### config.mk
export PLATFORM = asap7
export DESIGN_NAME = bpu_resolve
export DESIGN_NICKNAME = d
export VERILOG_FILES = /design/src/rtl/bpu_pkg.sv /design/src/rtl/bpu_update_fifo.sv /design/src/rtl/bpu_resolve.sv
export SDC_FILE = /design/constraint.sdc
export NUM_CORES = 1
export LEC_CHECK = 0
export BUFFER_PORTS_ARGS = -buffer_cell BUFx3_ASAP7_75t_R
export CAP_MARGIN = 10
export CORE_MARGIN = 2.5
export CORE_UTILIZATION = 30
export CORNER = TC
export CTS_BUF_LIST = BUFx4_ASAP7_75t_R BUFx8_ASAP7_75t_R BUFx16f_ASAP7_75t_R
export CTS_CLUSTER_DIAMETER = 5
export DETAILED_ROUTE_END_ITERATION = 16
export PLACE_DENSITY = 0.47
export SYNTH_ARGS = -nofsm -noshare
export SYNTH_HDL_FRONTEND = slang
export SYNTH_HIERARCHICAL = 1
export SYNTH_MINIMUM_KEEP_SIZE = 0
export SYNTH_SLANG_ARGS = --single-unit
### constraint.sdc
# times in ps, capacitances in fF
create_clock -name clk -period 650 [get_ports clk]
set_clock_uncertainty 10 [all_clocks]
set_input_delay 32.5 -clock clk [delete_from_list [all_inputs] [get_ports clk]]
set_output_delay 32.5 -clock clk [all_outputs]
set_load 3 [all_outputs]
### src/rtl/bpu_pkg.sv
// bpu_pkg: types and constants shared between the branch predictor front end
// and the back-end resolve block.
package bpu_pkg;

  localparam logic [31:0] BPU_RESET_PC = 32'h1c00_0000;

  typedef struct packed {
    logic [31:0] npc;
  } bpu_predict_info_t;

  typedef struct packed {
    logic [31:0] pc;
    logic [31:0] target;
    logic        taken;
    logic        mispredict;
  } bpu_update_info_t;

  typedef enum logic [1:0] {
    IDLE,
    REDIRECT,
    DRAIN
  } bpu_resolve_state_e;

endpackage

### src/rtl/bpu_update_fifo.sv
// bpu_update_fifo: circular buffer of predictor training records.
//   push/push_data : enqueue, ignored when full
//   pop            : dequeue, ignored when empty
//   head           : oldest entry, zero when empty
//   full/empty     : derived from registered pointers only
module bpu_update_fifo
  import bpu_pkg::*;
#(
  parameter int unsigned DEPTH = 4
) (
  input  logic             clk,
  input  logic             rst_n,
  input  logic             push,
  input  bpu_update_info_t push_data,
  input  logic             pop,
  output bpu_update_info_t head,
  output logic             full,
  output logic             empty
);

  localparam int unsigned AW = $clog2(DEPTH);

  // Pointers carry one extra wrap bit so full and empty are distinguishable.
  logic [AW:0]      wptr_q;
  logic [AW:0]      rptr_q;
  logic [AW:0]      count;
  logic             push_en;
  logic             pop_en;
  bpu_update_info_t mem [DEPTH];

  assign count   = wptr_q - rptr_q;
  assign full    = (count == (AW+1)'(DEPTH));
  assign empty   = (count == '0);
  assign push_en = push && !full;
  assign pop_en  = pop && !empty;
  assign head    = empty ? '0 : mem[rptr_q[AW-1:0]];

  always_ff @(posedge clk or negedge rst_n) begin
    if (!rst_n) begin
      wptr_q <= '0;
      rptr_q <= '0;
    end else begin
      if (push_en) wptr_q <= wptr_q + 1'b1;
      if (pop_en)  rptr_q <= rptr_q + 1'b1;
    end
  end

  always_ff @(posedge clk) begin
    if (push_en) mem[wptr_q[AW-1:0]] <= push_data;
  end

endmodule

### src/rtl/bpu_resolve.sv
// bpu_resolve: compares resolved branch outcomes against the prediction that
// travelled with each instruction, issues a one-cycle redirect/flush on a
// misprediction, and queues training records for the fetch-side predictor.
//   ex_*           : resolved instruction from execute
//   stall_o        : update FIFO full, upstream holds
//   redirect_o/pc  : fetch restart request, flush_o kills younger work
//   update_*       : valid/ready drain of training records
// Optional feature macro BPU_RESOLVE_PERF_EN adds saturating counters
// perf_branch_o and perf_mispred_o.
module bpu_resolve
  import bpu_pkg::*;
#(
  parameter int unsigned UPD_DEPTH   = 4,
  parameter int unsigned KILL_CYCLES = 2
) (
  input  logic              clk,
  input  logic              rst_n,
  input  logic              ex_valid_i,
  input  logic [31:0]       ex_pc_i,
  input  logic              ex_is_branch_i,
  input  logic              ex_taken_i,
  input  logic [31:0]       ex_target_i,
  input  bpu_predict_info_t ex_pred_i,
  output logic              stall_o,
  output logic              redirect_o,
  output logic [31:0]       redirect_pc_o,
  output logic              flush_o,
  output logic              update_valid_o,
  output bpu_update_info_t  update_o,
  input  logic              update_ready_i
`ifdef BPU_RESOLVE_PERF_EN
  ,
  output logic [31:0]       perf_branch_o,
  output logic [31:0]       perf_mispred_o
`endif
);

  localparam int unsigned KW = $clog2(KILL_CYCLES + 1);

  bpu_resolve_state_e state_q, state_d;
  logic [KW-1:0]      kill_q, kill_d;
  logic [31:0]        redirect_pc_q;
  logic [31:0]        actual_npc;
  logic               accept;
  logic               mispredict;
  logic               push;
  logic               fifo_full;
  logic               fifo_empty;
  bpu_update_info_t   rec;

  assign accept     = ex_valid_i && !fifo_full && (state_q == IDLE);
  assign actual_npc = (ex_is_branch_i && ex_taken_i) ? ex_target_i : ex_pc_i + 32'd4;
  assign mispredict = (actual_npc != ex_pred_i.npc);
  assign push       = accept && (ex_is_branch_i || mispredict);

  assign rec.pc         = ex_pc_i;
  assign rec.target     = actual_npc;
  assign rec.taken      = ex_is_branch_i && ex_taken_i;
  assign rec.mispredict = mispredict;

  bpu_update_fifo #(
    .DEPTH(UPD_DEPTH)
  ) u_fifo (
    .clk      (clk),
    .rst_n    (rst_n),
    .push     (push),
    .push_data(rec),
    .pop      (update_valid_o && update_ready_i),
    .head     (update_o),
    .full     (fifo_full),
    .empty    (fifo_empty)
  );

  assign stall_o        = fifo_full;
  assign update_valid_o = !fifo_empty;
  assign redirect_o     = (state_q == REDIRECT);
  assign flush_o        = (state_q == REDIRECT);
  assign redirect_pc_o  = redirect_pc_q;

  always_comb begin
    state_d = state_q;
    kill_d  = kill_q;
    case (state_q)
      IDLE:     if (accept && mispredict) state_d = REDIRECT;
      REDIRECT: begin
        state_d = DRAIN;
        kill_d  = KW'(KILL_CYCLES);
      end
      DRAIN: begin
        if (kill_q == KW'(1)) state_d = IDLE;
        else                  kill_d  = kill_q - 1'b1;
      end
      default:  state_d = IDLE;
    endcase
  end

  always_ff @(posedge clk or negedge rst_n) begin
    if (!rst_n) begin
      state_q       <= IDLE;
      kill_q        <= '0;
      redirect_pc_q <= '0;
    end else begin
      state_q <= state_d;
      kill_q  <= kill_d;
      if (accept && mispredict) redirect_pc_q <= actual_npc;
    end
  end

`ifdef BPU_RESOLVE_PERF_EN
  always_ff @(posedge clk or negedge rst_n) begin
    if (!rst_n) begin
      perf_branch_o  <= '0;
      perf_mispred_o <= '0;
    end else begin
      if (accept && ex_is_branch_i && perf_branch_o != '1)
        perf_branch_o <= perf_branch_o + 32'd1;
      if (accept && mispredict && perf_mispred_o != '1)
        perf_mispred_o <= perf_mispred_o + 32'd1;
    end
  end
`endif

endmodule

# == Yosys cells after proc, flatten, opt, wreduce, memory -nomap -nowiden ==
# Memories as Yosys holds them, arrays and structs flattened.
# Index checks and enable logic that the tools add are counted.
# classes
reduce_logical,16
eq_ne,8
mux,9
shift,0
addsub,5
div_mod_pow,0
multipliers,0
bitwise_logic,0
order_cmp,0
# op_table
operator,count
$mux W66,1
$add A32 B3 Y32 const B,1
$mux W32,1
$ne A32 B32 Y1,1
$logic_and A1 B1 Y1,8
$add A3 B1 Y3 const B,2
$mux W2,3
$pmux W2 S3,1
$eq A2 B1 Y1 const B,2
$ne A2 B2 Y1 const B,2
$pmux W2 S2,1
$reduce_and A2 Y1,2
$eq A3 B3 Y1 const B,1
$logic_not A3 Y1,1
$sub A3 B3 Y3,1
$eq A2 B2 Y1 const B,1
$logic_not A1 Y1,2
$logic_not A2 Y1,1
$mux W1,2
$ne A2 B1 Y1 const B,1
$reduce_bool A2 Y1,1
$sub A2 B1 Y2 const B,1
$logic_or A1 B1 Y1,1
# word_totals
mem_bits_rw,264
ff_bits,42
mem_bits_ro,0
out_inout_bits,102
mem_count,1
latch_bits,0
# mem_list
name,depth,word_bits,rd,rd_clocked_by_memory_dff,wr,line,source
u_fifo.mem,4,66,1,0,1,bpu_update_fifo.sv:29,bpu_update_info_t mem [DEPTH];

# == Depth between registers and ports, before layout ==
# Gate-level depths: netlist of run 1.
# logic_depth
ltp_word,9
depth_mapped,19
depth_no_buf,14

# == Cells and area by module ==
# Netlist of run 1, hierarchy kept.
# modules_own_cells
mod,area_each_um2,cells_each,n_inst,seq_area_each_um2
bpu_update_fifo,186.784,1493,1,79.257
bpu_resolve,67.155,586,1,13.647

# == Worst setup path after synthesis of run 1 ==
# Ideal clock, no wire load.
# synth_path
path_type,input port to flip-flop
start,in ex_pc_i[17]
end,mem u_fifo/mem[0][14] (netlist name)
setup_slack_ps,61.5
t_arrival_ps,558.3
stages,18
required_ps,619.9
path_cell_list,BUFx3 > AND4x1 > AND5x1 > BUFx3 > AOI22x1 > OR4x1 > OR5x1 > OR4x1 > OR4x1 > BUFx3 > BUFx3 > OA21x2 > AND3x1 > OA31x2 > BUFx4f > BUFx3 > NOR2x1 > AO21x1
# synth_via
elab_chain_len,8
# synth_lines
element,line,source
from (decl),bpu_resolve.sv:19,"input logic [31:0] ex_pc_i,"
$add A32 B3 Y32,bpu_resolve.sv:52,assign actual_npc = (ex_is_branch_i && ex_taken_i) ? ex_target_i : ex_pc_i + 32'd4;
$mux W32,bpu_resolve.sv:52,
$ne A32 B32 Y1,bpu_resolve.sv:53,assign mispredict = (actual_npc != ex_pred_i.npc);
$logic_or A1 B1 Y1,bpu_resolve.sv:54,assign push = accept && (ex_is_branch_i || mispredict);
$logic_and A1 B1 Y1,bpu_resolve.sv:54,
named net push,bpu_resolve.sv:46,logic push;
$logic_and A1 B1 Y1,bpu_update_fifo.sv:34,assign push_en = push && !full;
$mux W1,bpu_update_fifo.sv:49,if (push_en) mem[wptr_q[AW-1:0]] <= push_data;
$mux W1 (not written as such),bpu_update_fifo.sv:49,
to (decl),bpu_update_fifo.sv:29,
# The timed path passes the listed nets, and every way through them passes these cells.

==> results of run 1 <==
-- logic make-up after synthesis --
family	after synthesis
AOI/OAI and AO/OA	668
DFF	306
xor gates and xnor gates	47
buffers and inverters	470
and+or+nand+nor	586
other	2
-- per-layer routing --
metal	track usage	routed length, µm
M7	0	0
M6	0	0
M5	0.02171	330
M4	0.03055	799
M3	0.1626	3860
M2	0.1964	3480
-- how the worst max path moves through the flow --
| stage | from | depth (start not counted) | endpoint | slack [ps] |
|---|---|---|---|---|
| after CTS | u_fifo/rptr_q[1] | 7 | update_o[37] | 43 |
| after floorplan | ex_pc_i[17] | 18 | u_fifo/mem[0][14] | 62 |
| after detailed placement | ex_pc_i[2] | 14 | u_fifo/mem[0][59] | 21 |
| after global routing | u_fifo/rptr_q[1] | 7 | update_o[35] | 26 |
| after global placement | ex_pc_i[2] | 14 | u_fifo/mem[0][58] | 28 |
| final | u_fifo/rptr_q[1] | 7 | update_o[35] | 37 |
-- flip-flops by register name (all words and copies together) (netlist names) --
name           cells
u_fifo/mem       264
redirect_pc_o     32
u_fifo/rptr_q      3
u_fifo/wptr_q      3
kill_q             2
state_q            2
-- worst reg2reg max path, delay by kind of cell, from the launching register on --
| family | cells | stage delay, ps |
|---|---|---|
| and+or+nand+nor | 3 | 194 |
| AOI/OAI and AO/OA | 3 | 95 |
| xor gates and xnor gates | 1 | 61 |
| DFF | 1 | 93 |
| buffers and inverters | 3 | 85 |
-- cells in the final DEF (no fill, tap or decap), types with 7 or more instances in the layout --
cell	Yosys	layout
BUFx2	128	133
DFFASRHQNx1	42	42
OR3x1	13	13
XNOR2x2	20	20
OA21x2	80	80
AO21x1	250	250
OR4x1	24	24
AND4x1	32	32
BUFx8	0	11
AOI211x1	13	13
AO221x1	7	7
OA211x2	140	140
OA31x2	7	7
BUFx6f	16	19
AOI21x1	95	95
NOR2x1	80	80
AND3x1	218	218
AND5x1	9	9
BUFx3	15	240
INVx1	296	294
XOR2x2	26	26
AO21x2	62	62
TIEHIx1	2	42
OR5x1	14	14
DFFHQNx1	264	264
INVx2	0	8
AND2x2	30	30
BUFx16f	0	49
NAND2x1	148	148
-- power by group --
| group | internal [mW] | total (mW) | switching [mW] |
|---|---|---|---|
| Sequential | 1.07 | 1.25 | 0.182 |
| Combinational | 1.05 | 2.16 | 1.12 |
| Clock | 0.611 | 0.945 | 0.334 |
| Total | 2.72 | 4.35 | 1.63 |
-- final cells by class --
cell class	count	area (µm²)
multi-input cells	1301	132.1
fillers	4095	534.5
clock inverters	31	4.476
flip-flops and latches	306	92.90
well taps	268	7.815
clock buffers	65	18.15
inverters	296	12.98
tie cells	42	1.837
repair buffers	395	34.54
-- stage by stage --
| stage | utilization | instances | instance area (µm²) | setup WS (ps) | hold slack, ps |
|---|---|---|---|---|---|
| after floorplan | - | 2119 | 255.7 | 61.54 | 1.337 |
| final | 0.3632 | 2704 | 304.8 | 36.63 | 0.2736 |
| after CTS | 0.3626 | 2703 | 304.4 | 42.73 | 0.2192 |
| after global placement | 0.3236 | 2473 | 271.6 | 27.61 | 47.53 |
| after detailed placement | 0.3241 | 2474 | 272.0 | 21.35 | 47.41 |
| after global routing | 0.3632 | 2704 | 304.8 | 25.81 | 1.095 |
==> reports/metrics.cfg, run 1 <==
[run_status]
status=finished clean

[placed_design]
port_buffers=203
gp_congestion=0.5905
dp_hpwl_um=5809

[drt]
vias=20430
drcViolationCount=0
viasPerCell=7.557
routed_wl_um=8471
wl_per_cell_um=3.133
ant_nets=0
first_pass_iters=4
drt_iter0_drc=547

[yosys]
avgSynthCellArea_um2=0.1221
synthTopCellsByCount=296 x INVx1, 264 x DFFHQNx1, 250 x AO21x1
synth_compound_area_frac=0.2790
ys.flop_type=DFFHQNx1
yosys.area_share.simple=0.2115
syn_inst=2079
synth-async-reset-ratio=0.1373
synth_adder_area_share=0
synth_comb_area_leader=compound AO/OA/AOI/OAI gates
synth_cell_types=44
yosysWarnings=33
syn_area_um2=253.9
synth_area_leaders=DFFHQNx1 30%, AO21x1 8.6%, AND3x1 7.5%
synth_top_area_share=0.3032
synth.most_common_cell=INVx1
synthXorXnorAreaFrac=0.02974
synth_seq_cells=306
seq_area_frac_synth=0.3658
yosysTopAreaCell=DFFHQNx1

[power]
total_power_mw=4.353
max-vdd-ir-drop_mv=5.742
p_per_area_nw_per_um2=14280
p_leak_nw=256.8

[setup_path]
r2r-start=u_fifo/rptr_q[0]
critPathArrivalTime_ps=571
path_cells=BUFx6f -> BUFx10 -> BUFx24 -> NAND2x1 -> OA211x2 -> OA21x2 -> BUFx3
endpoint_kind=output pin
required_ps=608
cp_slowest_stage_delay_ps=68
crit_fanout=84
worstRegToRegCells=10
critPathBufInv=4
start_kind=flip-flop
crit_type=reg -> out
r2r_setup_slack_ps=94
cp_slowest_cell=DFFASRHQNx1
worstReg2RegEnd=u_fifo/mem[1][40]
cp_top_family=buffers and inverters

[clock_tree]
cts_tree=done
htree_levels=2
cts-resized-gates=0
clk_pin_slew_worst_paths_ps=11
clock_path_buffers=3
cts_buffers=52
ctsHoldBuffers=133
cts_setup_buffers=0
ctsRootBufferMaster=BUFx8
clock-sinks=306
clock_latency_ps=102

[die]
ios=204
chipHeight_um=34.09
die_area_um2=1162
die_w_um=34.09
row_count=107
core-area_um2=839.3
initial_core_util=0.3026

[sta]
rsz0062_at_grt=no
finalMaxSlewViolations=0
setup_tns_ps=0
fin_crit_sh=0.9436
hold_violations=0
tightest_slew_ps=247.9
period_minus_slack_ps=613.4
fmax_mhz=1630
finalSetupViolCount=0
slew_headroom=0.2254

[worst_hold_path]
hold_path.class=in -> async

[cells_and_area]
synthToLayoutAreaGrowth_pct=20.03
nets=2496
layout-drive-gt1-share=0.3580
insertedDiodeCount=0

[global_route]
grt-ovfl-total=0
grt_max_degree=100
grt_pass1_vias=17970
grt_pass1_wl_um=11860
grt_usage=0.08442

[job]
maxCapViolations=0

Note: power is estimated with default switching activity, not from simulation.
==> run 2, diff against run 1 <==
- CORE_ASPECT_RATIO: unset -> 0.75
- PLACE_DENSITY: 0.47 -> 0.49
- SYNTH_HIERARCHICAL: 1 -> unset
- SYNTH_MINIMUM_KEEP_SIZE: 0 -> unset
- clock period: 650 -> 515 ps (I/O delays scaled with it)
==> reports/metrics.cfg, run 2 <==
[setup_path]
critPathArrivalTime_ps=472  ; -99 ps
cp_slowest_cell=DFFASRHQNx1
r2r-start=u_fifo.wptr_q[0]
start_kind=flip-flop
path_cells=BUFx10 -> BUFx24 -> NAND2x1 -> OA211x2 -> OA21x2 -> BUFx3
required_ps=479  ; -128 ps
crit_fanout=94  ; +12%
crit_type=reg -> out
cp_slowest_stage_delay_ps=80  ; +12 ps
startpoint=u_fifo.rptr_q[0]
r2r_setup_slack_ps=48  ; -45 ps
endpoint_kind=output pin
worstRegToRegCells=10  ; unchanged

[cells_and_area]
synthToLayoutAreaGrowth_pct=20.95
largest_register_ff_count=264  ; unchanged
nets=2473  ; -0.92%
layout_commonest_cell=OR3x1
final_cell_mix=297 x OR3x1, 285 x BUFx3, 264 x DFFHQNx1, 255 x INVx1, 194 x OA21x2
layout-drive-gt1-share=0.4019  ; +0.04394
stdcell_area_um2=309.1  ; +1.4%
insertedDiodeCount=0  ; unchanged

[sta]
hold_violations=0  ; unchanged
finalMaxSlewViolations=0  ; unchanged
finalSetupViolCount=0  ; unchanged
fmax_mhz=1969
setup_tns_ps=0  ; unchanged
slew_headroom=0.04065  ; -0.1848
rsz0062_at_grt=no
tightest_slew_ps=307.0  ; +59.14 ps
period_minus_slack_ps=507.8
fin_crit_sh=0.9859

[drt]
wl_per_cell_um=3.157  ; +0.78%
dr_wl_m4_um=845  ; +5.8%
dr_wl_m3_um=3565  ; -7.6%
vias=20760  ; +1.6%
first_pass_iters=4  ; unchanged
routed_wl_um=8341  ; -1.5%
drt_iter0_drc=420  ; -23%
viasPerCell=7.859  ; +4.0%
ant_nets=0  ; unchanged
drcViolationCount=0  ; unchanged
drt-m2-wl_um=3616  ; +3.9%

[yosys]
synth_seq_cells=306  ; unchanged
ys.flop_type=DFFHQNx1
synth_area_leaders=DFFHQNx1 30%, OR3x1 10%, OA21x2 7.7%
yosysTopAreaCell=DFFHQNx1
synth.most_common_cell=OR3x1
synth-async-reset-ratio=0.1373  ; unchanged
synth_top_area_share=0.3013  ; -0.001885
synthTopCellsByCount=297 x OR3x1, 264 x DFFHQNx1, 256 x INVx1
avgSynthCellArea_um2=0.1246  ; +2.0%
seq_area_frac_synth=0.3636  ; -0.002275
syn_inst=2050  ; -1.4%
syn_area_um2=255.5  ; +0.63%
synth_cell_types=42  ; -4.5%
yosysWarnings=1  ; -97%

[clock_tree]
clock_path_buffers=3  ; unchanged
cts_buffers=48  ; -7.7%
clock-sinks=306  ; unchanged
htree_levels=2  ; unchanged
cts_tree=done
ctsRootBufferMaster=BUFx8
clock_latency_ps=100  ; -2 ps
clk_pin_slew_worst_paths_ps=12  ; about the same
cts_setup_buffers=0  ; unchanged

[global_route]
grt_pass1_vias=18000  ; +0.21%
grt_max_degree=126  ; +26%
grt_usage=0.08217  ; -0.002253
grt-ovfl-total=0  ; unchanged
grt_pass1_wl_um=11790  ; -0.62%

[power]
p_leak_nw=277.1  ; +7.9%
p_per_area_nw_per_um2=17070  ; +20%
max-vdd-ir-drop_mv=4.945  ; -14%

[run_status]
status=finished clean

[placed_design]
dp_hpwl_um=5954  ; +2.5%
placed_cell_area_um2=279.9  ; +2.9%
gp_congestion=0.5758  ; -2.5%
port_buffers=203  ; unchanged

[die]
initial_core_util=0.3058  ; +0.003221
chipHeight_um=30.27  ; -11%
ios=204  ; unchanged
core-area_um2=835.7  ; -0.43%
die_w_um=38.70  ; +14%
die_area_um2=1172  ; +0.79%
row_count=92  ; -14%

[worst_hold_path]
min_from=ex_pc_i[23]
hold_path.class=in -> reg
worst_hold_path.num_cells=5

[job]
maxCapViolations=0  ; unchanged

## run 2: changes by cell type in the layout (fill, tap and decap cells not counted), sizes merged, moves of 9 or more
cell,before,now
OA21,80,194
BUF,460,489
OR4,24,8
AOI211,13,4
OR3,14,297
AND5,10,24
NOR2,80,24
XNOR2,20,46
OAI21,2,152
AND3,218,63
AOI21,95,37
AO21,312,41
INV,320,274
## run 2: final cells by class
cell class | instances | area, µm²
Clock inverter | 23 | 3.164
Clock buffer | 67 | 18.79
Sequential cell | 306 | 92.90
Timing Repair Buffer | 422 | 38.94
Fill cell | 4010 | 526.6
Multi-Input combinational cell | 1295 | 135.5
Tie cell | 42 | 1.837
Inverter | 256 | 11.21
Tap cell | 231 | 6.736
## run 2: final timing paths
kind | end
max reg2reg | u_fifo.mem[0][46]
min in group asynchronous | redirect_pc_o[2]
min | u_fifo.mem[1][57]
max | update_o[59]
max in group asynchronous | redirect_pc_o[13]
min reg2reg | u_fifo.mem[3][22]
## run 2: critical path, delay by kind of cell (launching register included)
| kind | cells | cell delay, ps |
|---|---|---|
| AOI/OAI and AO/OA | 2 | 58 |
| buffers and inverters | 3 | 107 |
| DFF | 1 | 80 |
| and+or+nand+nor | 1 | 47 |
## run 2: kinds of logic (layout without fill, tap and decap cells)
family / count (synthesis) / in the layout / share of synthesized area
other: 1 / 42 / 0.0001712
and+or+nand+nor: 644 / 644 / 0.2324
xor gates and xnor gates: 70 / 70 / 0.04405
AOI/OAI and AO/OA: 581 / 581 / 0.2537
buffers and inverters: 448 / 768 / 0.1061
DFF: 306 / 306 / 0.3636
## run 2: repair_timing
action / CTS / global route
hold buffers: 93 / 0
hold endpoints to repair: 203 / 0
gates resized for setup: 0 / 0
## run 2: stage by stage
step	std cells	hold slack [ps]	setup WS [ps]	total power, mW	util
final	2642	6.453	7.245	5.275	0.3698
after global routing	2642	0.4312	16.39	5.470	0.3698
after CTS	2641	0.3692	46.56	5.309	0.3693
after detailed placement	2458	41.44	9.777	4.114	0.3349
after global placement	2458	41.05	11.02	4.102	0.3349
after floorplan	2091	-5.413	35.51	3.452	-
## run 2: power breakdown
group / switching (mW) / total (mW) / internal, mW
clock: 0.395 / 1.18 / 0.784
combinational: 1.21 / 2.46 / 1.25
sequential: 0.247 / 1.63 / 1.38
## run 2: routing by layer
metal,track usage,vias to the layer above,part of all wire
M4,0.02905,204,0.10
M3,0.1459,1254,0.43
M1,-,7612,-
M2,0.2072,11690,0.43
M6,0,0,0
M5,0.02114,0,0.038
M7,0,-,0
==> run 3, diff against run 2 <==
- CORE_MARGIN: 2.5 -> 1
- PLACE_DENSITY: 0.49 -> 0.56
==> reports/metrics.cfg, run 3 (same netlist as run 2, synthesis figures left out) <==
[clock_tree]
clock_latency_ps=99  ; about the same
clock_path_buffers=3  ; unchanged
cts_tree=done
cts_buffers=42  ; -13%
htree_levels=2  ; unchanged
cts-resized-gates=0  ; unchanged
clock-sinks=306  ; unchanged
ctsRootBufferMaster=BUFx8
clk_pin_slew_worst_paths_ps=11  ; about the same
cts_setup_buffers=0  ; unchanged

[setup_path]
crit_fanout=157  ; +67%
crit_type=in -> reg
endpoint_kind=flip-flop
required_ps=584  ; +105 ps
cp_top_family=simple AND/OR/NAND/NOR gates
start_kind=input pin
crit_top_cell=BUFx2
critPathArrivalTime_ps=565  ; +93 ps
cp_slowest_stage_delay_ps=55  ; -25 ps
critPathBufInv=7  ; +4
cp_slowest_cell=AND5x2
path_cells=BUFx2 -> BUFx2 -> BUFx3 -> BUFx2 -> BUFx6f -> AND5x1 -> XNOR2x2 -> AO21x1 -> XOR2x2 -> AND5x1 -> AND5x1 -> AND5x2 -> BUFx24 -> OR3x1 -> BUFx2 -> OA21x2

[sta]
slew_headroom=0.03768  ; -0.002969
rsz0062_at_grt=no
fmax_mhz=2019  ; +2.5%
setup_tns_ps=0  ; unchanged
period_minus_slack_ps=495.3  ; -12.48 ps
finalMaxSlewViolations=0  ; unchanged
hold_violations=0  ; unchanged
finalSetupViolCount=0  ; unchanged
tightest_slew_ps=307.9  ; +0.9500 ps
fin_crit_sh=0.9617  ; -0.02423
whs_ps=5.041  ; -1.413 ps

[cells_and_area]
layout-drive-gt1-share=0.3892  ; -0.01267
nets=2430  ; -1.7%
layout_commonest_cell=OR3x1
largest_register_ff_count=264  ; unchanged
final_cell_mix=297 x OR3x1, 275 x BUFx3, 264 x DFFHQNx1, 255 x INVx1, 194 x OA21x2
insertedDiodeCount=0  ; unchanged
synthToLayoutAreaGrowth_pct=17.52

[placed_design]
dp_hpwl_um=5484  ; -7.9%
port_buffers=203  ; unchanged
gp_congestion=0.5983  ; +3.9%

[drt]
drcViolationCount=0  ; unchanged
routed_wl_um=7879  ; -5.5%
first_pass_iters=5  ; +1
drt_iter0_drc=468  ; +11%
wl_per_cell_um=3.037  ; -3.8%
viasPerCell=7.970  ; +1.4%
vias=20670  ; -0.43%
ant_nets=0  ; unchanged

[worst_hold_path]
hold_path.class=in -> reg

[die]
die_area_um2=973.7  ; -17%
chipHeight_um=27.27  ; -9.9%
initial_core_util=0.3025  ; -0.003288
core-area_um2=844.8  ; +1.1%
ios=204  ; unchanged
row_count=93  ; +1.1%
die_w_um=35.70  ; -7.8%

[power]
max-vdd-ir-drop_mv=5.405  ; +9.3%
p_per_area_nw_per_um2=16820  ; -1.5%
p_leak_nw=261.8  ; -5.5%

[global_route]
grt_pass1_vias=17830  ; -0.97%
grt_usage=0.09463  ; +0.01246
grt_max_degree=158  ; +25%
grt_pass1_wl_um=11170  ; -5.2%
grt-ovfl-total=0  ; unchanged

[run_status]
status=finished clean

[job]
maxCapViolations=0  ; unchanged

==> run 3: timing repair <==
action,CTS,global route
endpoints found under the hold margin,206,1
setup endpoints to repair,0,44
hold buffers,83,1
==> run 3: cell type report <==
type | instances | area, µm²
fill | 3984 | 544.4
multi-input combinational | 1295 | 135.5
sequential | 306 | 92.90
timing repair buffer | 385 | 34.50
clock buffer | 49 | 14.33
inverter | 256 | 11.21
tap | 233 | 6.794
clock inverter | 28 | 3.266
tie | 42 | 1.837
==> run 3: where the power goes <==
group,switching (mW),total (mW),internal (mW)
combinational,1.20,2.43,1.23
sequential,0.247,1.63,1.38
clock,0.379,0.993,0.614
==> run 3: routing by layer <==
metal | track usage | wire length [µm] | share of wire
M7 | 0 | 0 | 0
M6 | 0 | 0 | 0
M5 | 0.02000 | 236 | 0.030
M4 | 0.03917 | 1015 | 0.13
M3 | 0.1777 | 3522 | 0.45
M2 | 0.2267 | 3105 | 0.39
==> run 3: final timing paths <==
kind / start / to / slack, ps / cells after the start
setup / recovery: ex_pc_i[6] / u_fifo.mem[1][45] / 20 / 16
hold / removal: ex_pc_i[19] / u_fifo.mem[2][53] / 5 / 6
setup reg to reg: u_fifo.wptr_q[0] / u_fifo.mem[0][61] / 51 / 9
hold reg to reg: u_fifo.mem[1][13] / u_fifo.mem[1][13] / 41 / 1
max in group asynchronous: rst_n / redirect_pc_o[8] / 429 / 5
min in group asynchronous: rst_n / state_q[1] / 12 / 5
==> run 3: tightest hold or removal path, stage by stage <==
cell     delay, ps
BUFx2           15
BUFx3           19
BUFx2           22
INVx1           15
OR3x1           19
OAI21x1          8
==> run 3: stage by stage <==
step           setup WS (ps)  cell area, µm²    util  total power, mW  cells
3_3_place_gp           3.109           276.6  0.3274            4.049   2433
4_1_cts                40.30           300.2  0.3554            5.072   2593
3_5_place_dp           1.893           276.6  0.3274            4.071   2433
6_report               19.72           300.3  0.3555            5.050   2594
2_1_floorplan          35.51           257.3       -            3.452   2091
5_1_grt                18.67           300.3  0.3555            5.220   2594
